**src/rtl/ssp_word_framer_if.sv**
```systemverilog
// Byte handshake bundle between the SSP word framer and its local client:
// a transmit holding-register handshake and a receive byte strobe.
interface ssp_word_framer_if;
  logic [7:0] tx_data;
  logic       tx_valid;
  logic       tx_ready;
  logic [7:0] rx_data;
  logic       rx_valid;

  modport master (
    output tx_data,
    output tx_valid,
    input  tx_ready,
    input  rx_data,
    input  rx_valid
  );

  modport slave (
    input  tx_data,
    input  tx_valid,
    output tx_ready,
    output rx_data,
    output rx_valid
  );
endinterface

```
**src/rtl/ssp_word_framer.sv**
```systemverilog
// Byte-wide SSP link layer: MSB-first serialiser with generated ssp_clk/ssp_frame
// and a frame-aligned receive capture. Optional macro: SSP_TEST_PATTERN_EN.
module ssp_word_framer #(
  parameter int          HALF_PERIOD = 4,
  parameter logic [31:0] PATTERN     = 32'hDEADBEEF
) (
  input  logic               ck_1356meg,
  input  logic               rst,
  ssp_word_framer_if.slave   bus,
  input  logic               test_mode_i,
  output logic               busy_o,
  output logic               ssp_clk_o,
  output logic               ssp_frame_o,
  output logic               ssp_din_o,
  input  logic               ssp_dout_i
);

  // state | meaning
  // IDLE  | no word in flight, ssp_din/ssp_frame held low
  // SHIFT | word in flight, one bit per ssp_clk period
  typedef enum logic {IDLE, SHIFT} state_t;

  localparam int DW = $clog2(HALF_PERIOD);

  state_t        state_q;
  logic [DW-1:0] div_q, div_d;
  logic          ssp_clk_q;
  logic [7:0]    hold_q;
  logic          hold_full_q;
  logic [7:0]    shift_q;
  logic [2:0]    bit_cnt_q;
  logic          din_q;
  logic          frame_q;
  logic          busy_q;
  logic [7:0]    rx_shift_q;
  logic [7:0]    rx_data_q;
  logic          rx_valid_q;

  logic          tc, rise_evt, fall_evt;
  logic          boundary, start;
  logic          word_avail;
  logic [7:0]    word_next;
  logic          tx_ready;

`ifdef SSP_TEST_PATTERN_EN
  logic [31:0]   pat_q;

  assign word_avail = test_mode_i | hold_full_q;
  assign word_next  = test_mode_i ? pat_q[31:24] : hold_q;
  assign tx_ready   = ~hold_full_q & ~test_mode_i;
`else
  logic          unused_test_mode;
  logic [31:0]   unused_pattern;

  assign unused_test_mode = test_mode_i;
  assign unused_pattern   = PATTERN;
  assign word_avail       = hold_full_q;
  assign word_next        = hold_q;
  assign tx_ready         = ~hold_full_q;
`endif

  always_comb begin
    tc       = (div_q == DW'(HALF_PERIOD - 1));
    div_d    = tc ? '0 : div_q + DW'(1);
    rise_evt = tc & ~ssp_clk_q;
    fall_evt = tc &  ssp_clk_q;
    // Words start or end only on a fall, so data is stable across every rise.
    boundary = fall_evt & ((state_q == IDLE) | (bit_cnt_q == 3'd0));
    start    = boundary & word_avail;
  end

  always_ff @(posedge ck_1356meg) begin
    if (rst) begin
      state_q     <= IDLE;
      div_q       <= '0;
      ssp_clk_q   <= 1'b0;
      hold_q      <= 8'h00;
      hold_full_q <= 1'b0;
      shift_q     <= 8'h00;
      bit_cnt_q   <= 3'd0;
      din_q       <= 1'b0;
      frame_q     <= 1'b0;
      busy_q      <= 1'b0;
      rx_shift_q  <= 8'h00;
      rx_data_q   <= 8'h00;
      rx_valid_q  <= 1'b0;
`ifdef SSP_TEST_PATTERN_EN
      pat_q       <= PATTERN;
`endif
    end else begin
      div_q      <= div_d;
      rx_valid_q <= 1'b0;
      if (tc) ssp_clk_q <= ~ssp_clk_q;

      if (bus.tx_valid && tx_ready) begin
        hold_q      <= bus.tx_data;
        hold_full_q <= 1'b1;
      end

`ifdef SSP_TEST_PATTERN_EN
      if (!test_mode_i) pat_q <= PATTERN;
`endif

      if (start) begin
        shift_q   <= word_next;
        din_q     <= word_next[7];
        frame_q   <= 1'b1;
        bit_cnt_q <= 3'd7;
        busy_q    <= 1'b1;
        state_q   <= SHIFT;
`ifdef SSP_TEST_PATTERN_EN
        if (test_mode_i) pat_q <= {pat_q[23:0], pat_q[31:24]};
        else             hold_full_q <= 1'b0;
`else
        hold_full_q <= 1'b0;
`endif
      end else if (boundary) begin
        din_q   <= 1'b0;
        frame_q <= 1'b0;
        busy_q  <= 1'b0;
        state_q <= IDLE;
      end else if (fall_evt) begin
        shift_q   <= {shift_q[6:0], 1'b0};
        din_q     <= shift_q[6];
        frame_q   <= 1'b0;
        bit_cnt_q <= bit_cnt_q - 3'd1;
      end

      if (state_q == SHIFT && rise_evt) begin
        rx_shift_q <= {rx_shift_q[6:0], ssp_dout_i};
        if (bit_cnt_q == 3'd0) begin
          rx_data_q  <= {rx_shift_q[6:0], ssp_dout_i};
          rx_valid_q <= 1'b1;
        end
      end
    end
  end

  assign bus.tx_ready = tx_ready;
  assign bus.rx_data  = rx_data_q;
  assign bus.rx_valid = rx_valid_q;
  assign busy_o       = busy_q;
  assign ssp_clk_o    = ssp_clk_q;
  assign ssp_frame_o  = frame_q;
  assign ssp_din_o    = din_q;

endmodule

```
**src/flat_wrapper.sv**
```systemverilog
// flat-port wrapper written by rule: the top's interface ports become plain ports
module ssp_word_framer_flat 
#(
  parameter int          HALF_PERIOD = 4,
  parameter logic [31:0] PATTERN     = 32'hDEADBEEF
)
  (ck_1356meg, rst, test_mode_i, busy_o, ssp_clk_o, ssp_frame_o, ssp_din_o, ssp_dout_i, bus_tx_data, bus_tx_valid, bus_tx_ready, bus_rx_data, bus_rx_valid);
  ssp_word_framer_if bus_i ();
  input  logic ck_1356meg;
  input  logic rst;
  input  logic test_mode_i;
  output logic busy_o;
  output logic ssp_clk_o;
  output logic ssp_frame_o;
  output logic ssp_din_o;
  input  logic ssp_dout_i;
  input wire logic [$bits(bus_i.tx_data)-1:0] bus_tx_data;
  input wire logic [$bits(bus_i.tx_valid)-1:0] bus_tx_valid;
  output wire logic [$bits(bus_i.tx_ready)-1:0] bus_tx_ready;
  output wire logic [$bits(bus_i.rx_data)-1:0] bus_rx_data;
  output wire logic [$bits(bus_i.rx_valid)-1:0] bus_rx_valid;
  assign bus_i.tx_data = bus_tx_data;
  assign bus_i.tx_valid = bus_tx_valid;
  assign bus_tx_ready = bus_i.tx_ready;
  assign bus_rx_data = bus_i.rx_data;
  assign bus_rx_valid = bus_i.rx_valid;
  ssp_word_framer #(.HALF_PERIOD(HALF_PERIOD), .PATTERN(PATTERN)) u_core (.ck_1356meg(ck_1356meg), .rst(rst), .bus(bus_i), .test_mode_i(test_mode_i), .busy_o(busy_o), .ssp_clk_o(ssp_clk_o), .ssp_frame_o(ssp_frame_o), .ssp_din_o(ssp_din_o), .ssp_dout_i(ssp_dout_i));
endmodule
```
**config.mk**
```make
export PLATFORM = ihp-sg13g2
export DESIGN_NAME = ssp_word_framer_flat
export DESIGN_NICKNAME = d
export VERILOG_FILES = /design/src/rtl/ssp_word_framer_if.sv /design/src/rtl/ssp_word_framer.sv /design/src/flat_wrapper.sv
export SDC_FILE = /design/constraint.sdc
export NUM_CORES = 1
export LEC_CHECK = 0
export BUFFER_PORTS_ARGS = -buffer_cell sg13g2_buf_2
export CAP_MARGIN = 20
export CELL_PAD_IN_SITES_DETAIL_PLACEMENT = 1
export CELL_PAD_IN_SITES_GLOBAL_PLACEMENT = 1
export CORE_AREA = 20 20 141 108
export CTS_CLUSTER_SIZE = 6
export DETAILED_ROUTE_END_ITERATION = 10
export DIE_AREA = 0 0 161 128
export PLACE_DENSITY = 0.65
export SLEW_MARGIN = 5
export SYNTH_ARGS = -nofsm -noshare
export SYNTH_HDL_FRONTEND = slang
export SYNTH_SLANG_ARGS = --single-unit
```
**constraint.sdc**
```tcl
create_clock -name ck_1356meg -period 1.15 [get_ports ck_1356meg]
set_clock_uncertainty 0.05 [all_clocks]
set_input_delay 0.1725 -clock ck_1356meg [delete_from_list [all_inputs] [get_ports ck_1356meg]]
set_output_delay 0.1725 -clock ck_1356meg [all_outputs]
set_load 0.02 [all_outputs]
```
==> results of run 1 <==
[report_power, final]
part	internal [mW]	switching (mW)	total, mW
registers	1.95	0.0140	1.97
clock network	0.306	0.339	0.645
logic	0.0408	0.0679	0.109
total	2.30	0.421	2.72
[per-layer routing]
layer | up-vias | track usage | share of wire
Metal5 | - | 0 | 0
Metal4 | 0 | 0 | 0.00016
Metal3 | 2 | 0.07732 | 0.49
Metal2 | 650 | 0.1007 | 0.51
Metal1 | 859 | - | -
[path summary, 6_finish.rpt]
kind / end
max: u_core.bus.rx_data[3]$_SDFFE_PP0P_
min: u_core.hold_q[3]$_SDFFE_PP0P_
max reg2reg: u_core.bus.rx_data[3]$_SDFFE_PP0P_
min reg2reg: u_core.shift_q[0]$_SDFFE_PP0P_
[layout make-up]
| class | instances | area (um2) |
|---|---|---|
| Clock inverter | 7 | 38.10 |
| Timing Repair Buffer | 51 | 433.6 |
| Tie cell | 41 | 297.6 |
| Clock buffer | 9 | 130.6 |
| Fill cell | 724 | 5728 |
| Multi-Input combinational cell | 136 | 1323 |
| Inverter | 11 | 59.88 |
| Sequential cell | 41 | 2009 |
[cell families (layout without fill, tap and decap cells)]
| logic type | count (synthesis) | in the layout | share of synthesized area |
|---|---|---|---|
| XOR/XNOR | 2 | 2 | 0.008290 |
| AND/OR/NAND/NOR | 72 | 72 | 0.1788 |
| AO/OA/AOI/OAI | 53 | 53 | 0.1430 |
| other | 1 | 41 | 0.002073 |
| buffers and inverters | 22 | 78 | 0.04767 |
| multiplexers | 9 | 9 | 0.04663 |
| flip-flops | 41 | 41 | 0.5736 |
[cells in the mapped netlist, drive strengths merged]
| cell | n |
|---|---|
| nand4 | 1 |
| xor2 | 1 |
| nand2 | 28 |
| nor2b | 1 |
| nand2b | 8 |
| nor2 | 9 |
| a221oi | 3 |
| tiehi | 1 |
| nor3 | 3 |
| inv | 11 |
| buf | 11 |
| xnor2 | 1 |
| nand3 | 4 |
| and3 | 2 |
| o21ai | 17 |
| a21o | 1 |
| nand3b | 6 |
| and2 | 8 |
| dfrbpq | 41 |
| or4 | 1 |
| or3 | 1 |
| a21oi | 32 |
| mux2 | 9 |
[registers in the layout, summed over array words and instances, names as in the netlist]
register	count
u_core.shift_q	7
u_core.state_q	1
u_core.div_q	2
u_core.ssp_frame_o	1
u_core.bus.rx_data	8
u_core.rx_shift_q	7
u_core.bus.rx_valid	1
u_core.bit_cnt_q	3
u_core.hold_q	8
u_core.ssp_clk_o	1
u_core.ssp_din_o	1
u_core.hold_full_q	1
[per-stage QoR]
stage          power, mW  worst slack (ps)  cells    util
2_1_floorplan      2.058             84.24    240       -
3_3_place_gp       2.099             86.92    280  0.4109
3_5_place_dp       2.102             70.21    280  0.4109
4_1_cts            2.747             51.29    296  0.4277
5_1_grt            2.816             30.01    296  0.4283
6_report           2.722             98.06    296  0.4283
[repair_timing]
action / 4_1_cts / 5_1_grt
endpoints found under the setup margin: 0 / 8
hold buffers: 0 / 0
gates resized for setup: 0 / 2
[worst register-to-register path, delay by kind of cell (launching register included)]
family | cells | stage delay (ps)
buf+inv | 1 | 120
flops | 1 | 250
mux | 1 | 140
simple gates | 3 | 380
==> metrics, run 1 <==
share of cells above drive strength 1 0.1318; FF+latch count, synth 41; Buffers on Ports 25; Worst Path Arrival 1110 ps; max-fanout violation count 0; Vias 1511; post-synth cell types 26; Ys Warns 1; r2r worst-path depth 5; Data required, critical path 1210 ps; DRT iter0 DRCs 42; CP top delay family simple AND/OR/NAND/NOR gates; crit end category register; Clock Path Buffers 2; Final Routed Wirelength 6.208 mm; DRC Markers 0; # rows 22; wire length on Metal3 3.042 mm; tapcell count 0; Routed WL per cell 20.97 um; Area Growth Syn to Fin 22.54%; r2r setup slk 100 ps; Ports 27; Slew @ Worst Pin 220.2 ps; hold_ws 60.99 ps; Slew Limit Fails 0; Cells after Synth 200; Via density 5.105; Die ar. 20610 um2; largest net degree at the start of global routing 9; GPL Wtd Cong 0.5014; gr usage total 0.04377; CP Buf/Inv Count 1; syn_area_per_cell 17.51 um2; Sink Count 41; commonest non-fill, non-tap cells in the layout dfrbpq_1, tiehi, a21oi_1; Slew HR 0.9122; Max Cap Viol 0; top cell type's share of synthesized area 0.5736; TritonCTS buffer count 9; latest clock arrival within the worst-skew pair 230 ps; Crit Path Class reg -> reg; CP startpoint kind register; Seq/Total Area, Yosys 0.5736; routed wl Metal4 1 um; Final TNS setup 0 ps; starting density of the core 0.3495; grt ovf 0; Crit Path Max Fanout 8; Die Width 161 um; synth top area cells dfrbpq_1, a21oi_1, nand2_1; wl on Metal2 3.165 mm; leakage 344.3 nW; Largest stage delay, worst path 250 ps; critical-path cell list nand2_2 > or4_1 > buf_4 > mux2_1 > and2_1; min-delay src bus_tx_data[3]; Clock Root Buffer buf_4; CTS tree done; n_diodes 0; worst min path class in -> reg; Crit-path slowest cell dfrbpq_1; Detail Route Antenna Nets 0; outcome completed; power per cell area 634.4 nW/um2; post-synthesis cell area 3502 um2; Crit Reg-Reg Startpoint u_core.div_q[0]$_SDFF_PP0_; Final nets 304; hold path depth 3; Final Critical Period 1052 ps; RSZ-0062 raised after global routing false; Peak VDD IR 6.150 mV; critical path depth in cells 5; CP Launch Point u_core.div_q[0]$_SDFF_PP0_; First-pass DRT Iterations 4; Hold Violations, Final 0; initial antenna violation count 0; first-pass GRT wire length 10.20 mm; post-placement cell area 4117 um2; clk slew on worst S/H paths 50 ps; FMAX 0.9506 GHz; final instance area 4291 um2; H-tree levels 3; crit share post-route 0.9147; core area 10020 um2; die height 128 um; vias in the first global route 1743; Final setup viols 0; sum of net half-perimeters after detailed placement 4.893 mm; Post-CTS Setup Inserts 0; area leader, netlist dfrbpq_1
No activity file was read; power rests on OpenSTA's default activity.
==> inputs of run 2 (changes only) <==
--- a/config.mk
+++ b/config.mk
@@ -14,6 +14,7 @@
 export DETAILED_ROUTE_END_ITERATION = 10
 export DIE_AREA = 0 0 161 128
 export PLACE_DENSITY = 0.65
+export RECOVER_POWER = 50
 export SLEW_MARGIN = 5
 export SYNTH_ARGS = -nofsm -noshare
 export SYNTH_HDL_FRONTEND = slang
==> metrics, run 2 (same netlist as run 1, synthesis figures left out) <==
vias in the first global route 1743; Area Growth Syn to Fin 21.81%; GPL Wtd Cong 0.5014; Crit Path Class reg -> reg; Routed WL per cell 21.00 um; Hold Violations, Final 0; CTS tree done; RSZ-0062 raised after global routing false; multi-input combinational cell area 1323 um2; worst min path class in -> reg; Gate power share 0.040; H-tree levels 3; Peak VDD IR 6.151 mV; TritonCTS buffer count 9; Sink Count 41; Final setup viols 0; hold_ws 60.94 ps; Via density 5.101; CP startpoint kind register; CP top delay family simple AND/OR/NAND/NOR gates; critical-path cell list nand2_2 > or4_1 > buf_4 > mux2_1 > and2_1; Fillers 728; Slew @ Worst Pin 220.2 ps; die height 128 um; Vias 1510; Final Routed Wirelength 6.215 mm; crit share post-route 0.9141; grt ovf 0; Metal3 usage 0.07732; Max Cap Viol 0; n_diodes 0; sum of net half-perimeters after detailed placement 4.893 mm; CP Buf/Inv Count 1; DRC Markers 0; share of cells above drive strength 1 0.08446; Final nets 304; latest clock arrival within the worst-skew pair 230 ps; Worst Path Arrival 1110 ps; Slew Limit Fails 0; final worst slack 98.80 ps; Sw Share 0.1553; fin util 0.4258; Crit-path slowest cell dfrbpq_1; Clock Path Buffers 2; Data required, critical path 1210 ps; FMAX 0.9513 GHz; Metal4 Use GR 0; Seq. cell area 2009 um2; clk slew on worst S/H paths 50 ps; core area 10020 um2; post-route non-filler standard cell count 296; Ports 27; worst slack, placed 70.21 ps; power per cell area 638.4 nW/um2; Internal Power 2.300 mW; Clock Root Buffer buf_4; first-pass GRT wire length 10.20 mm; Die Width 161 um; Crit Path Max Fanout 8; outcome completed; Sw Pwr 422.8 uW; Final TNS setup 0 ps; Metal2 Resource Use GR 0.1007; starting density of the core 0.3495; cts hold-fix bufs 0; crit end category register; Die ar. 20610 um2; gr usage total 0.04377; commonest non-fill, non-tap cells in the layout dfrbpq_1, tiehi, buf_1; leakage 344.3 nW; tapcell count 0; largest net degree at the start of global routing 9; Seq pwr share 0.723; Final Critical Period 1051 ps; Placed Cells 280; max-fanout violation count 0; Slew HR 0.9122; Detail Route Antenna Nets 0; # rows 22; DRT iter0 DRCs 31; First-pass DRT Iterations 4; Clock power frac 0.238; Buffers on Ports 25; GRT Max-Usage Layer Metal2; Largest stage delay, worst path 250 ps; initial antenna violation count 0
## run 2: through the flow
step           area [um2]  power [mW]
3_5_place_dp         4117       2.102
4_1_cts              4286       2.747
5_1_grt              4266       2.815
6_report             4266       2.723
2_1_floorplan        3792       2.058
3_3_place_gp         4117       2.099
## run 2: final cells by class
| class | instances | area share |
|---|---|---|
| Clock buffer | 9 | 0.03063 |
| Clock inverter | 7 | 0.008932 |
| Inverter | 11 | 0.01404 |
| Multi-Input combinational cell | 136 | 0.3101 |
| Sequential cell | 41 | 0.4709 |
| Tie cell | 41 | 0.06976 |
| Timing Repair Buffer | 51 | 0.09570 |
## run 2: power by group through the flow
stage	registers, mW	logic, mW	clock network [mW]
after CTS	1.97	0.109	0.672
after global placement	1.99	0.107	0
after detailed placement	1.99	0.109	0
final	1.97	0.108	0.647
after floorplan	1.99	0.0680	0
after global routing	1.97	0.124	0.723
## run 2: final timing paths
check,slack [ps],end,cells past startpoint,startpoint
worst max-delay path,100,u_core.bus.rx_data[3]$_SDFFE_PP0P_,5,u_core.div_q[0]$_SDFF_PP0_
worst min-delay path,60,u_core.hold_q[3]$_SDFFE_PP0P_,3,bus_tx_data[3]
worst max register to register,100,u_core.bus.rx_data[3]$_SDFFE_PP0P_,5,u_core.div_q[0]$_SDFF_PP0_
worst min register to register,240,u_core.shift_q[0]$_SDFFE_PP0P_,2,u_core.hold_q[0]$_SDFFE_PP0P_
## run 2: worst reg2reg max path, stage delays in order, from the launching register on
cell      delay [ps]
dfrbpq_1         250
nand2_2           90
or4_1            200
buf_4            120
mux2_1           140
and2_1            90
## run 2: what timing repair did
action	CTS	global route
setup buffers	0	0
setup endpoints to repair	0	8
resized for setup	0	2
## run 2: metal layers
metal	routed length [um]	share of wire	up-vias
Metal1	-	-	857
Metal2	3177	0.51	653
Metal3	3037	0.49	0
Metal4	0	0	0
Metal5	0	0	-
